===== src/rtl/vga_pkg.sv =====
`default_nettype none
// ============================================================================
// Module      : vga_pkg
// Description : Shared VGA timing sets and frame-geometry helper functions.
// Revision    : 1.0 - initial parametrised timing package
// ============================================================================
package vga_pkg;

  // One complete timing set: porch/sync widths and sync polarities.
  typedef struct packed {
    logic [11:0] h_active;
    logic [11:0] h_front;
    logic [11:0] h_sync;
    logic [11:0] h_back;
    logic [11:0] v_active;
    logic [11:0] v_front;
    logic [11:0] v_sync;
    logic [11:0] v_back;
    logic        hs_pol;
    logic        vs_pol;
  } vga_timing_t;

  // 640x480 @ 60 Hz, 25 MHz pixel clock, both syncs active-low.
  localparam vga_timing_t VGA_640x480_60 = '{
    h_active: 12'd640, h_front: 12'd16, h_sync: 12'd96, h_back: 12'd48,
    v_active: 12'd480, v_front: 12'd10, v_sync: 12'd2,  v_back: 12'd33,
    hs_pol: 1'b0, vs_pol: 1'b0};

  // 800x600 @ 60 Hz, 40 MHz pixel clock, both syncs active-high.
  localparam vga_timing_t VGA_800x600_60 = '{
    h_active: 12'd800, h_front: 12'd40, h_sync: 12'd128, h_back: 12'd88,
    v_active: 12'd600, v_front: 12'd1,  v_sync: 12'd4,   v_back: 12'd23,
    hs_pol: 1'b1, vs_pol: 1'b1};

  // Total length of one axis: visible + front porch + sync + back porch.
  function automatic int line_total(input int active, input int front,
                                    input int sync, input int back);
    return active + front + sync + back;
  endfunction

  function automatic int h_total(input vga_timing_t t);
    return line_total(int'(t.h_active), int'(t.h_front), int'(t.h_sync), int'(t.h_back));
  endfunction

  function automatic int v_total(input vga_timing_t t);
    return line_total(int'(t.v_active), int'(t.v_front), int'(t.v_sync), int'(t.v_back));
  endfunction

endpackage
`default_nettype wire


===== src/rtl/pixel_delay_line.sv =====
`default_nettype none
// ============================================================================
// Module      : pixel_delay_line
// Description : Tick-enabled shift register of DEPTH stages; DEPTH=0 passes
//               the input straight through.
// Revision    : 1.0 - initial version
// ============================================================================
module pixel_delay_line #(
  parameter int              WIDTH     = 3,
  parameter int              DEPTH     = 2,
  parameter logic [WIDTH-1:0] RESET_VAL = '0
) (
  input  logic             clk_i,
  input  logic             rst_ni,
  input  logic             tick_i,
  input  logic             clr_i,
  input  logic [WIDTH-1:0] d_i,
  output logic [WIDTH-1:0] q_o
);

  generate
    if (DEPTH == 0) begin : g_pass
      // Control inputs have no function without storage.
      logic unused_ctrl;
      assign unused_ctrl = ^{clk_i, rst_ni, tick_i, clr_i};
      assign q_o = d_i;
    end else begin : g_shift
      logic [WIDTH-1:0] stage_q [DEPTH];

      // Advance one stage per tick; clear returns every stage to the idle value.
      always_ff @(posedge clk_i or negedge rst_ni) begin
        if (!rst_ni) begin
          for (int i = 0; i < DEPTH; i++) stage_q[i] <= RESET_VAL;
        end else if (clr_i) begin
          for (int i = 0; i < DEPTH; i++) stage_q[i] <= RESET_VAL;
        end else if (tick_i) begin
          stage_q[0] <= d_i;
          for (int i = 1; i < DEPTH; i++) stage_q[i] <= stage_q[i-1];
        end
      end

      assign q_o = stage_q[DEPTH-1];
    end
  endgenerate

endmodule
`default_nettype wire


===== src/rtl/vga_timing_gen.sv =====
`default_nettype none
// ============================================================================
// Module      : vga_timing_gen
// Description : Parametrised VGA timing: pixel-tick divider, h/v counters,
//               sync/blank generation delayed to match renderer latency, and
//               gated, registered colour outputs.
// Revision    : 1.0 - initial parametrised version
// ============================================================================
module vga_timing_gen import vga_pkg::*; #(
  parameter int   CLK_DIV  = 4,
  parameter int   H_ACTIVE = int'(VGA_640x480_60.h_active),
  parameter int   H_FRONT  = int'(VGA_640x480_60.h_front),
  parameter int   H_SYNC   = int'(VGA_640x480_60.h_sync),
  parameter int   H_BACK   = int'(VGA_640x480_60.h_back),
  parameter int   V_ACTIVE = int'(VGA_640x480_60.v_active),
  parameter int   V_FRONT  = int'(VGA_640x480_60.v_front),
  parameter int   V_SYNC   = int'(VGA_640x480_60.v_sync),
  parameter int   V_BACK   = int'(VGA_640x480_60.v_back),
  parameter logic HS_POL   = VGA_640x480_60.hs_pol,
  parameter logic VS_POL   = VGA_640x480_60.vs_pol,
  parameter int   CNT_W    = 10,
  parameter int   PIPE     = 2
) (
  input  logic             clock_i,
  input  logic             reset_ni,
  input  logic             enable_i,
  input  logic [11:0]      rgbIn_i,
  output logic             pTick_o,
  output logic [CNT_W-1:0] pixelX_o,
  output logic [CNT_W-1:0] pixelY_o,
  output logic             lineTick_o,
  output logic             frameTick_o,
  output logic             hSync_o,
  output logic             vSync_o,
  output logic             videoON_o,
  output logic [3:0]       vgaRed_o,
  output logic [3:0]       vgaGreen_o,
  output logic [3:0]       vgaBlue_o
);

  localparam int H_TOTAL = line_total(H_ACTIVE, H_FRONT, H_SYNC, H_BACK);
  localparam int V_TOTAL = line_total(V_ACTIVE, V_FRONT, V_SYNC, V_BACK);
  localparam int DIV_W   = (CLK_DIV > 1) ? $clog2(CLK_DIV) : 1;

  localparam logic [DIV_W-1:0] DIV_LAST = DIV_W'(CLK_DIV - 1);
  localparam logic [CNT_W-1:0] X_LAST   = CNT_W'(H_TOTAL - 1);
  localparam logic [CNT_W-1:0] Y_LAST   = CNT_W'(V_TOTAL - 1);
  localparam logic [CNT_W-1:0] X_ACT    = CNT_W'(H_ACTIVE);
  localparam logic [CNT_W-1:0] Y_ACT    = CNT_W'(V_ACTIVE);
  localparam logic [CNT_W-1:0] X_HS_BEG = CNT_W'(H_ACTIVE + H_FRONT);
  localparam logic [CNT_W-1:0] X_HS_END = CNT_W'(H_ACTIVE + H_FRONT + H_SYNC - 1);
  localparam logic [CNT_W-1:0] Y_VS_BEG = CNT_W'(V_ACTIVE + V_FRONT);
  localparam logic [CNT_W-1:0] Y_VS_END = CNT_W'(V_ACTIVE + V_FRONT + V_SYNC - 1);

  // Refuse to build a configuration whose counters or pipeline cannot work.
  generate
    if ((H_TOTAL - 1) >= (1 << CNT_W) || (V_TOTAL - 1) >= (1 << CNT_W)) begin : g_cnt_w_too_small
      $error("vga_timing_gen: CNT_W too small for H_TOTAL/V_TOTAL");
    end
    if (CLK_DIV < 1) begin : g_clk_div_illegal
      $error("vga_timing_gen: CLK_DIV must be >= 1");
    end
    if (PIPE < 0 || PIPE > 8) begin : g_pipe_illegal
      $error("vga_timing_gen: PIPE must be in 0..8");
    end
  endgenerate

  logic [DIV_W-1:0] div_q;
  logic             pTick_q;
  logic [CNT_W-1:0] pixelX_q, pixelX_d;
  logic [CNT_W-1:0] pixelY_q, pixelY_d;
  logic             line_wrap;
  logic [2:0]       raw_flags;   // {active, hs, vs}, asserted-high
  logic [2:0]       dly_flags;
  logic             hSync_q, vSync_q, videoON_q;
  logic [11:0]      rgb_q;

  // Clock divider: pTick is high for the one clock after the divider hits its last count.
  always_ff @(posedge clock_i or negedge reset_ni) begin
    if (!reset_ni) begin
      div_q   <= '0;
      pTick_q <= 1'b0;
    end else if (!enable_i) begin
      div_q   <= '0;
      pTick_q <= 1'b0;
    end else begin
      pTick_q <= (div_q == DIV_LAST);
      div_q   <= (div_q == DIV_LAST) ? '0 : div_q + DIV_W'(1);
    end
  end

  assign line_wrap = (pixelX_q == X_LAST);

  // Next raster position: advance on each pixel tick, wrapping line then frame.
  always_comb begin
    pixelX_d = pixelX_q;
    pixelY_d = pixelY_q;
    if (pTick_q) begin
      if (line_wrap) begin
        pixelX_d = '0;
        pixelY_d = (pixelY_q == Y_LAST) ? '0 : pixelY_q + CNT_W'(1);
      end else begin
        pixelX_d = pixelX_q + CNT_W'(1);
      end
    end
  end

  // Raster counters, held at the origin while disabled.
  always_ff @(posedge clock_i or negedge reset_ni) begin
    if (!reset_ni) begin
      pixelX_q <= '0;
      pixelY_q <= '0;
    end else if (!enable_i) begin
      pixelX_q <= '0;
      pixelY_q <= '0;
    end else begin
      pixelX_q <= pixelX_d;
      pixelY_q <= pixelY_d;
    end
  end

  assign raw_flags[2] = (pixelX_q < X_ACT) && (pixelY_q < Y_ACT);
  assign raw_flags[1] = (pixelX_q >= X_HS_BEG) && (pixelX_q <= X_HS_END);
  assign raw_flags[0] = (pixelY_q >= Y_VS_BEG) && (pixelY_q <= Y_VS_END);

  // Delay the raw flags by the renderer latency so they meet its colour.
  pixel_delay_line #(
    .WIDTH     (3),
    .DEPTH     (PIPE),
    .RESET_VAL (3'b000)
  ) u_flag_dly (
    .clk_i  (clock_i),
    .rst_ni (reset_ni),
    .tick_i (pTick_q),
    .clr_i  (~enable_i),
    .d_i    (raw_flags),
    .q_o    (dly_flags)
  );

  // Pin registers: polarity applied here, colour forced to black outside the active area.
  always_ff @(posedge clock_i or negedge reset_ni) begin
    if (!reset_ni) begin
      hSync_q   <= ~HS_POL;
      vSync_q   <= ~VS_POL;
      videoON_q <= 1'b0;
      rgb_q     <= 12'h000;
    end else if (!enable_i) begin
      hSync_q   <= ~HS_POL;
      vSync_q   <= ~VS_POL;
      videoON_q <= 1'b0;
      rgb_q     <= 12'h000;
    end else if (pTick_q) begin
      hSync_q   <= dly_flags[1] ? HS_POL : ~HS_POL;
      vSync_q   <= dly_flags[0] ? VS_POL : ~VS_POL;
      videoON_q <= dly_flags[2];
      rgb_q     <= dly_flags[2] ? rgbIn_i : 12'h000;
    end
  end

  assign pTick_o     = pTick_q;
  assign pixelX_o    = pixelX_q;
  assign pixelY_o    = pixelY_q;
  assign lineTick_o  = pTick_q && line_wrap;
  assign frameTick_o = pTick_q && line_wrap && (pixelY_q == Y_LAST);
  assign hSync_o     = hSync_q;
  assign vSync_o     = vSync_q;
  assign videoON_o   = videoON_q;
  assign vgaRed_o    = rgb_q[11:8];
  assign vgaGreen_o  = rgb_q[7:4];
  assign vgaBlue_o   = rgb_q[3:0];

endmodule
`default_nettype wire


===== config.mk =====
export PLATFORM = asap7
export DESIGN_NAME = vga_timing_gen
export DESIGN_NICKNAME = d
export VERILOG_FILES = /design/src/rtl/vga_pkg.sv /design/src/rtl/pixel_delay_line.sv /design/src/rtl/vga_timing_gen.sv
export SDC_FILE = /design/constraint.sdc
export NUM_CORES = 1
export LEC_CHECK = 0
export ABC_AREA = 1
export BUFFER_PORTS_ARGS = -buffer_cell BUFx3_ASAP7_75t_R
export CAP_MARGIN = 0
export CORE_ASPECT_RATIO = 0.7
export CORE_UTILIZATION = 30
export CORNER = TC
export CTS_BUF_LIST = BUFx8_ASAP7_75t_R
export DETAILED_ROUTE_END_ITERATION = 6
export PLACE_DENSITY = 0.51
export REMOVE_ABC_BUFFERS = 1
export SYNTH_ARGS = -nofsm -noshare
export SYNTH_HDL_FRONTEND = slang
export SYNTH_HIERARCHICAL = 1
export SYNTH_MINIMUM_KEEP_SIZE = 0
export SYNTH_SLANG_ARGS = --single-unit

===== constraint.sdc =====
# times in ps, capacitances in fF
create_clock -name clock_i -period 285 [get_ports clock_i]
set_clock_uncertainty 10 [all_clocks]
set_input_delay 28.5 -clock clock_i [delete_from_list [all_inputs] [get_ports clock_i]]
set_output_delay 28.5 -clock clock_i [all_outputs]
set_load 5 [all_outputs]

# After elaboration in Yosys (flattened, before gate mapping)
# Cells that the tools add are included.
# classes
n_addsub	3
magnitude_cmp	6
eq_ne	5
mux	23
reduce_logical	6
# ops
op	count
10-bit two-way mux	7
12-bit two-way mux	3
10-bit by 1-bit adder with 10-bit output, second input constant	2
10-bit == test, second input constant	2
6-bit two-way mux	2
10-bit greater-or-equal comparator, second input constant	1
10-bit by 9-bit greater-or-equal comparator with 1-bit output, second input constant	1
10-bit <= comparator, second input constant	1
10-bit by 9-bit <= comparator with 1-bit output, second input constant	1
10-bit less-than comparator, second input constant	1
10-bit by 9-bit less-than comparator with 1-bit output, second input constant	1
1-bit two-way mux	9
1-bit logical AND	5
2-bit two-way mux	2
2-bit by 1-bit inequality test with 1-bit output, second input constant	2
2-bit by 1-bit adder with 2-bit output, second input constant	1
2-bit == test, second input constant	1
2-bit AND reduction	1
# totals
regBits	44
in_bits	15
output_inout_bits	38
word_cells	53

# Depth between registers and ports, before layout
# Gate-level depths: netlist of run 1.
# logic_depth
ltp_word	5
mapped_depth	8

# By module
# Netlist of run 1, hierarchy kept.
# by_module_without_submodules
module	instances	cells_per_inst	area_per_inst_um2	seq_area_each_um2
vga_timing_gen	1	232	32.076	14.405
pixel_delay_line	1	37	5.570	2.274

# Worst setup path after synthesis of run 1
# OpenSTA, ideal clock, no wires.
# synth_timing
kind	register to output
start	register pixelX_q[2], in the netlist pixelX_o[2]
end	output port frameTick_o
arrival_time_ps	227.3
slack_ps	19.2
path_stages_with_launch	5
path_buffers	0
cell_sequence	DFFASRHQNx1 INVx2 NAND3x2 NOR3x1 AND4x1
# synth_via
elab_chain_cells	3
# synth_rtl
item	line	text
start, declared	vga_timing_gen.sv:70	logic [CNT_W-1:0] pixelX_q, pixelX_d;
start signal, assigned	vga_timing_gen.sv:117	pixelX_q <= pixelX_d;
10-bit == test	vga_timing_gen.sv:92	assign line_wrap = (pixelX_q == X_LAST);
1-bit logical AND	-	
named net lineTick_o	vga_timing_gen.sv:31	output logic lineTick_o,
1-bit logical AND	vga_timing_gen.sv:164	assign frameTick_o = pTick_q && line_wrap && (pixelY_q == Y_LAST);
end, declared	vga_timing_gen.sv:32	output logic frameTick_o,
# The timed path passes the listed nets, and every way through them passes these cells.

# Final worst setup path of run 1
# layout_timing
start	register pixelY_q[0], in the netlist pixelY_o[0]
end	output port frameTick_o
# layout_via
elab_chain_cells	2
# layout_rtl
item	line	text
start, declared	vga_timing_gen.sv:71	logic [CNT_W-1:0] pixelY_q, pixelY_d;
start signal, assigned	vga_timing_gen.sv:118	pixelY_q <= pixelY_d;
10-bit == test	vga_timing_gen.sv:164	
1-bit logical AND	vga_timing_gen.sv:164	
# Every way passes these cells.

==> flow_summary.json, run 1 <==
{
  "grt_max_degree": 45,
  "min_path_cells": 3,
  "clkLatencyLatePin_ps": 50,
  "ctsLongestPathBuffers": 2,
  "final_area_um2": 49.37,
  "period_share": 0.9923,
  "fmax_mhz": 3536,
  "synth_cells": 269,
  "crit_type": "flop to output port",
  "crit_chain": "BUFx3, NAND2x2, INVx2, AND4x1, AND4x1, BUFx3",
  "synth_top_area_cell": "DFFASRHQNx1",
  "cts_tree": "built",
  "io_buffers": 52,
  "cts_sinks": 44,
  "root_buffer": "BUFx8",
  "startpoint": "pixelY_o[0]",
  "cts_buffers": 5,
  "cellPowerDensity_nw_per_um2": 6574,
  "place.gp.congestion": 0.5579,
  "grt_pass1_wl_um": 1233,
  "yosysWarningCount": 33,
  "htree_levels": 2,
  "reg2reg_from": "pixelY_o[0]",
  "wl_per_cell_um": 1.678,
  "dp_hpwl_um": 568.8,
  "synth.avg_cell_area_um2": 0.1399,
  "maxSlewViolCount": 0,
  "viasPerCell": 5.811,
  "relSlewSlack": 0.5458,
  "setup_viol": 0,
  "yosysTopAreaCellShare": 0.4431,
  "clk_pin_slew_ps": 19,
  "post-route-util": 0.4032,
  "synth.distinct_cells": 28,
  "r2r_cells": 8,
  "drc_errors": 0,
  "rows": 34,
  "hold_viol_final": 0,
  "vias": 2708,
  "critPathLaunchType": "flop",
  "yosysSeqAreaShare": 0.4431,
  "drt_wl_total_um": 782,
  "grt_usage": 0.05606,
  "ir_drop_v": 0.002297,
  "maxCapViolCount": 0,
  "dpl_cell_area_um2": 45.33,
  "die_x_um": 15.39,
  "fp.dieArea_um2": 175.0,
  "drtAntennaViolNets": 0,
  "io_pins": 53,
  "grt_pass1_vias": 2407,
  "crit_buf_inv": 3,
  "worstMarginPinSlew_ps": 145.3,
  "syn2layout_area_growth_pct": 31.14,
  "worstPathMaxFanout": 2,
  "layout.cells.non_filler": 466,
  "hp-start": "rgbIn_i[2]",
  "nets": 412,
  "r2r_slack_ps": 8,
  "end_kind": "output port",
  "r2r_end": "pixelY_o[6]",
  "min_to": "rgb_q[2]",
  "drive_gt1_frac": 0.3543,
  "hp-class": "input port to flop",
  "hold_ws_ps": 2.340,
  "core-area_um2": 122.4,
  "cp.arrival_ps": 244,
  "netlist_area_um2": 37.65,
  "drt-initial-drc-count": 80,
  "dieHeight_um": 11.37,
  "globalRoute.totalOverflow": 0,
  "rsz0062_at_grt": "true",
  "crit_family": "simple AND/OR/NAND/NOR gates",
  "synth.area.top_cells": "DFFASRHQNx1, NAND2x1, INVx1",
  "synth-seq-cells": 44,
  "fin_crit_ps": 282.8,
  "crit_slowest_cell": "DFFASRHQNx1",
  "start_util": 0.3075,
  "outcome": "complete, no violations",
  "firstDrtPassIters": 2,
  "dpl.cell_count": 424,
  "cp.required_ps": 247,
  "leakagePower_uw": 0.03902,
  "fillers": 625,
  "max_stage_delay_ps": 62,
  "antenna_cells": 0
}
## where the power goes
| group | switching [uW] | leakage [uW] | internal [uW] |
|---|---|---|---|
| Sequential | 5.57 | 0.00653 | 114 |
| Clock | 69.8 | 0.00153 | 65.9 |
| Combinational | 42.0 | 0.0310 | 27.4 |
| Total | 117 | 0.0390 | 207 |
## through the flow
step	total power [uW]	TNS, ps	worst slack, ps
4_1_cts	326.2	0	1.343
3_5_place_dp	184.0	0	23.51
5_1_grt	336.5	-5.918	-4.162
6_report	324.6	0	2.202
2_1_floorplan	162.5	-679.7	-66.19
3_3_place_gp	184.0	0	26.23
## how the worst max path moves through the flow
stage | slack [ps] | cells past startpoint | to
2_1_floorplan | -66 | 5 | pixelY_o[0]
3_3_place_gp | 26 | 4 | rgb_q[0]
3_5_place_dp | 24 | 4 | rgb_q[8]
4_1_cts | 1 | 5 | frameTick_o
5_1_grt | -4 | 6 | frameTick_o
6_report | 2 | 6 | frameTick_o
## cell families (layout without fill, tap and decap cells)
kind of cell,after synthesis,after routing,synth area share
simple gates,103,103,0.2951
xor+xnor,2,2,0.008521
compound gates,49,49,0.1464
buf+inv,69,156,0.1046
flops,44,44,0.4431
other cells,2,44,0.002324
## routing by layer
metal	track usage	wire, um
M6	0	0
M7	0	0
M2	0.1504	367
M4	0.02575	79
M3	0.09094	320
M5	0.009540	15
## worst min-delay path: stages
cell and delay, ps:
BUFx2 15, BUFx3 16, AO32x1 18
## layout by cell type, fill, tap and decap left out, drive strengths merged
master,netlist,routed
BUF,14,98
INV,55,58
DFFASRHQN,44,44
TIEHI,2,44
NAND2,38,38
NOR2,27,27
AOI21,13,13
AND3,12,12
AO32,12,12
OAI21,11,11
NAND3,10,10
AO21,9,9
NOR3,5,5
AND2,4,4
AND4,4,4
OR2,2,2
OA21,2,2
XOR2,2,2
OA211,1,1
AOI221,1,1
OR3,1,1
## flip-flops by register name, indices dropped and copies added (netlist names)
signal,flops
pixelX_o,10
vSync_o,1
pixelY_o,10
hSync_o,1
rgb_q,12
u_flag_dly/q_o,3
div_q,2
u_flag_dly/g_shift.stage_q,3
pTick_o,1
videoON_o,1
## cells in the mapped netlist, drive strengths merged
library cell / n
OR2: 2
AND3: 12
NAND3: 10
OA211: 1
NOR2: 27
OA21: 2
INV: 55
AO21: 9
AOI221: 1
NOR3: 5
AOI21: 13
AND2: 4
BUF: 14
TIEHI: 2
OAI21: 11
NAND2: 38
DFFASRHQN: 44
XOR2: 2
AND4: 4
OR3: 1
AO32: 12
## cell type report
type | count | area (um2) | share of cell area
Tie cell | 44 | 1.925 | 0.03898
Inverter | 55 | 2.595 | 0.05257
Clock inverter | 3 | 0.2770 | 0.005611
Timing Repair Buffer | 93 | 7.975 | 0.1615
Clock buffer | 5 | 0.8748 | 0.01772
Multi-Input combinational cell | 154 | 17.06 | 0.3455
Sequential cell | 44 | 16.68 | 0.3379
Tap cell | 68 | 1.983 | 0.04017
## timing repair
action,in CTS,in global routing
setup buffers,14,5
pin swaps,2,2
hold endpoints to repair,55,1
setup endpoints to repair,2,1
hold buffers,14,1
resized for setup,3,0
Note: power is estimated with default switching activity, not from simulation.
==> run 2, diff against run 1 <==
clock period = 275 ps   (was 285 ps; I/O delays follow)
==> run 2 against run 1 <==
  * The run now ends with negative setup slack unresolved
  * Non-clock buffer count fell by 4
  * Critical path depth did not move
  * Register-to-register slack better by 3 ps
  * Sequential share of layout area up 0.30 points
  * Global-route usage hardly changed
  * Count of clock-buffer cells in the layout is the same
  * Core utilization decreased by 0.36 points
  * Hold slack got worse by 0.18 ps
  * Wire length decreased by 1.8%
  * Critical endpoint unchanged
==> flow_summary.json, run 2 (synthesized netlist as in run 1, its figures left out) <==
{
  "cp.arrival_ps": 248,
  "leakagePower_uw": 0.03821,
  "rsz0062_at_grt": "true",
  "hold_viol_final": 0,
  "hold_ws_ps": 2.161,
  "fmax_mhz": 3504,
  "maxCapViolCount": 0,
  "wl_m2_um": 367,
  "clkLatencyLatePin_ps": 50,
  "ctsLongestPathBuffers": 2,
  "worst_slack_ps": -10.41,
  "vias": 2674,
  "globalRoute.totalOverflow": 0,
  "dp_slack_ps": 9.376,
  "wl_per_cell_um": 1.662,
  "cp.required_ps": 238,
  "dieHeight_um": 11.37,
  "ir_drop_v": 0.002510,
  "core-area_um2": 122.4,
  "top_layer": "M5",
  "crit_buf_inv": 2,
  "r2r_cells": 9,
  "grt_pass1_wl_um": 1225,
  "worstMarginPinSlew_ps": 143.3,
  "crit_chain": "NAND2x1, INVx1, NAND2x1, NOR3x1, AND4x1, BUFx3",
  "max_stage_delay_ps": 70,
  "grt_max_degree": 45,
  "die_x_um": 15.39,
  "drtAntennaViolNets": 0,
  "period_share": 1.038,
  "start_util": 0.3075,
  "rows": 34,
  "drt-initial-drc-count": 44,
  "cellPowerDensity_nw_per_um2": 6823,
  "top_register": "rgb_q",
  "place.gp.congestion": 0.5359,
  "cts_buffers": 5,
  "drive_gt1_frac": 0.3426,
  "crit_slowest_cell": "DFFASRHQNx1",
  "maxSlewViolCount": 0,
  "wl_m3_um": 312,
  "drc_errors": 0,
  "cts_tree": "built",
  "outcome": "finished, violations left",
  "fin_crit_ps": 285.4,
  "fp.dieArea_um2": 175.0,
  "io_buffers": 52,
  "io_pins": 53,
  "setup-tns-final_ps": -10.41,
  "critPathLaunchType": "flop",
  "crit_type": "flop to output port",
  "cts_sinks": 44,
  "end_kind": "output port",
  "antenna_cells": 0,
  "nets": 408,
  "setup_viol": 1,
  "grt_usage": 0.05572,
  "crit_family": "simple AND/OR/NAND/NOR gates",
  "syn2layout_area_growth_pct": 29.98,
  "largest_reg_flops": 12,
  "drt_wl_total_um": 768,
  "hp-class": "input port to flop",
  "relSlewSlack": 0.5521,
  "path_depth": 6,
  "crit_top_cell": "NAND2x1",
  "grt_pass1_vias": 2428,
  "layout_common_cells": "BUFx3, INVx1, DFFASRHQNx1, TIEHIx1, NAND2x1",
  "root_buffer": "BUFx8",
  "final_common_cell": "BUFx3",
  "firstDrtPassIters": 2,
  "violations": "negative setup slack",
  "wl_m4_um": 73,
  "viasPerCell": 5.788,
  "htree_levels": 2,
  "post-route-util": 0.3996,
  "worstPathMaxFanout": 3,
  "dp_hpwl_um": 570.2,
  "min_path_cells": 3,
  "clk_pin_slew_ps": 19
}
-- run 2: what timing repair did --
item                       CTS  global route
setup endpoints to repair    2             2
setup buffers               11             1
pin swaps                    3             1
gates resized for setup      1             0
hold endpoints to repair    58             2
hold buffers                14             2
-- run 2: routing by layer --
metal | global-route usage | vias up
M3 | 0.09330 | 122
M7 | 0 | -
M5 | 0.01101 | 0
M6 | 0 | 0
M4 | 0.02345 | 19
M1 | - | 1050
M2 | 0.1470 | 1483
-- run 2: report_power, final --
part	switching, uW	leakage (uW)	internal [uW]
Combinational	42.5	0.0302	26.9
Clock	72.6	0.00153	68.1
Sequential	5.71	0.00653	118
Total	121	0.0382	213
-- run 2: final timing paths --
kind                             start           to  slack [ps]
setup / recovery           pixelX_o[6]  frameTick_o         -10
hold / removal              rgbIn_i[0]     rgb_q[0]           2
setup reg to reg           pixelX_o[6]  pixelX_o[9]          11
hold reg to reg            pixelX_o[6]  pixelX_o[6]          53
max in group asynchronous     reset_ni      hSync_o         190
min in group asynchronous     reset_ni    rgb_q[10]           4
-- run 2: worst reg2reg max path: cells and delay by family, from the launching register on --
family | cells | stage delay [ps]
simple gates | 5 | 94
flops | 1 | 72
compound gates | 1 | 16
buf+inv | 3 | 56
-- run 2: final cells by class --
| class | instances | area, um2 |
|---|---|---|
| clock buffers | 5 | 0.8748 |
| inverters | 55 | 2.581 |
| fillers | 625 | 73.51 |
| well taps | 68 | 1.983 |
| repair buffers | 89 | 7.611 |
| clock inverters | 3 | 0.2770 |
| flip-flops and latches | 44 | 16.68 |
| multi-input cells | 154 | 17.00 |
| tie cells | 44 | 1.925 |
-- run 2: stage by stage --
stage               instance area [um2]  power [uW]  std cells
detailed placement                45.50       191.0        426
global placement                  45.50       190.8        426
finish                            48.93       333.8        462
CTS                               48.70       337.9        459
global route                      48.93       348.3        462
floorplan                         38.13       168.4        297
==> run 3, diff against run 2 <==
SYNTH_HIERARCHICAL = unset   (was 1)
SYNTH_MINIMUM_KEEP_SIZE = unset   (was 0)
==> run 3 against run 2 <==
  * The flow still finishes with violations (negative setup slack)
  * Design area rose by 1.1%
  * Fmax fell by 0.63%
  * Sequential share of layout area fell by 0.38 points
  * Synthesized cell count fell by 5.9%
  * Combinational power fell by 11%
  * Sequential power barely moved
  * Critical path depth rose by 2
  * First-iteration DRC count rose by 9.1%
  * Power fell by 1.4%
  * Register-to-register slack barely moved
  * Via count rose by 3.0%
  * Non-clock buffer count rose by 9
==> flow_summary.json, run 3 <==
{
  "netlist_area_um2": 37.21,
  "clkLatencyLatePin_ps": 49,
  "drive_gt1_frac": 0.3811,
  "finalPower_uw": 329.0,
  "maxSlewViolCount": 0,
  "cp.required_ps": 238,
  "synth.area.top_cells": "DFFASRHQNx1, NAND2x1, INVx1",
  "synth_top_area_cell": "DFFASRHQNx1",
  "startpoint": "pTick_o",
  "firstDrtPassIters": 2,
  "synth_fa_ha_area_frac": 0,
  "wl_per_cell_um": 1.771,
  "r2r_end": "pixelY_o[2]",
  "rows": 34,
  "critPathLaunchType": "flop",
  "vias": 2754,
  "globalRoute.totalOverflow": 0,
  "grt_usage": 0.05999,
  "synthArstFlopShare": 1.000,
  "violations": "negative setup slack",
  "htree_levels": 2,
  "syn2layout_area_growth_pct": 32.99,
  "maxCapViolCount": 0,
  "clk_pin_slew_ps": 17,
  "crit_type": "flop to output port",
  "synth_cells": 253,
  "relSlewSlack": 0.6238,
  "synth-seq-cells": 44,
  "largest_reg_flops": 12,
  "dieHeight_um": 11.32,
  "grt_pass1_vias": 2637,
  "hold_viol_final": 0,
  "fmax_mhz": 3482,
  "viasPerCell": 6.000,
  "cellPowerDensity_nw_per_um2": 6649,
  "rsz0062_at_grt": "true",
  "synth-simple-area-share": 0.2676,
  "ctsLongestPathBuffers": 2,
  "worstPathMaxFanout": 2,
  "setup_viol": 2,
  "fp.dieArea_um2": 173.3,
  "top_register": "rgb_q",
  "grt_pass1_wl_um": 1299,
  "end_kind": "output port",
  "ir_drop_v": 0.002071,
  "layout_common_cells": "BUFx3, DFFASRHQNx1, TIEHIx1",
  "leakagePower_uw": 0.04165,
  "fin_crit_ps": 287.2,
  "yosysWarningCount": 1,
  "ys.flop_type": "DFFASRHQNx1",
  "synth.distinct_cells": 32,
  "r2r_cells": 10,
  "period_share": 1.044,
  "place.gp.congestion": 0.5357,
  "io_pins": 53,
  "yosysSeqAreaShare": 0.4483,
  "r2r_slack_ps": 10,
  "yosysTopAreaCellShare": 0.4483,
  "cp.arrival_ps": 250,
  "root_buffer": "BUFx8",
  "outcome": "finished, violations left",
  "final_common_cell": "BUFx3",
  "dp_hpwl_um": 594.3,
  "synth_commonest_cells": "DFFASRHQNx1, INVx1, NAND2x1",
  "worstMarginPinSlew_ps": 120.4,
  "io_buffers": 52,
  "die_x_um": 15.31,
  "start_util": 0.3051,
  "dpl.cell_count": 418,
  "fillers": 644,
  "layout.cells.non_filler": 459,
  "cts_sinks": 44,
  "synth.avg_cell_area_um2": 0.1471,
  "grt_max_degree": 25,
  "nets": 405,
  "drt_wl_total_um": 813,
  "reg2reg_from": "pixelX_o[5]",
  "synthXorXnorAreaFrac": 0.01724,
  "synth_comb_area_leader": "simple AND/OR/NAND/NOR gates",
  "worst_slack_ps": -12.21,
  "synth_compound_area_frac": 0.1575,
  "drt-initial-drc-count": 48,
  "antenna_cells": 0,
  "cts_buffers": 5,
  "drtAntennaViolNets": 0,
  "core-area_um2": 121.9,
  "drc_errors": 0,
  "cts_tree": "built",
  "hp-class": "input port to asynchronous set/reset pin"
}
==> run 3: cell types whose count changed in the layout (fill, tap and decap cells not counted), sizes merged, moves of 3 or more <==
cell	delta
BUF	+10
NAND2	-9
AO22	+6
AOI21	-3
INV	-3
NOR3	-3
==> run 3: worst max-delay path: stages (launching register included) <==
cell         delay, ps
DFFASRHQNx1         65
BUFx6f              27
INVx8                8
NAND3x2              9
INVx2               12
NAND2x2             12
NOR2x2              12
AND4x1              29
BUFx3               24
==> run 3: area by class of cell <==
type                    count  area (um2)  share of cell area
clock buffers               6       1.050             0.02121
clock inverters             2      0.1750            0.003536
inverters                  53       2.654             0.05362
multi-input cells         144       16.46              0.3326
flip-flops and latches     44       16.68              0.3371
well taps                  68       1.983             0.04007
tie cells                  44       1.925             0.03889
repair buffers             98       8.558              0.1730
==> run 3: power breakdown <==
group	leakage (uW)	internal, uW	switching [uW]
clock	0.00164	78.0	68.9
sequential	0.00639	116	4.89
combinational	0.0336	24.2	37.3
==> run 3: per-layer routing <==
metal,vias to the layer above,GRT usage,wire [um]
M7,-,0,0
M6,0,0,0
M5,0,0.01728,32
M4,38,0.02058,54
M3,112,0.1087,357
M2,1564,0.1483,369
M1,1040,-,-
==> run 3: worst max-delay path by stage <==
stage / to
3_3_place_gp: frameTick_o
6_report: frameTick_o
5_1_grt: frameTick_o
3_5_place_dp: frameTick_o
2_1_floorplan: pixelX_o[5]
4_1_cts: frameTick_o
==> run 3: cells by family after synthesis <==
family,count (synthesis)
flops,44
simple gates,89
other cells,1
compound gates,51
buf+inv,64
xor+xnor,4
==> run 3: repair_timing <==
action,CTS,global route
pin swaps,1,4
gates cloned,0,1
setup endpoints to repair,2,8
endpoints found under the hold margin,40,0
hold buffers,17,0
gates resized for setup,3,1
setup buffers,13,3
==> run 3: through the flow <==
stage	util	setup TNS, ps	area, um2	setup slack, ps	hold slack [ps]
2_1_floorplan	-	-113.8	37.70	-17.16	-9.168
3_3_place_gp	0.3735	0	45.55	12.65	31.75
3_5_place_dp	0.3735	0	45.55	10.00	32.03
4_1_cts	0.4036	-18.04	49.22	-13.68	4.652
5_1_grt	0.4058	-35.52	49.48	-22.65	4.889
6_report	0.4058	-15.35	49.48	-12.21	6.213
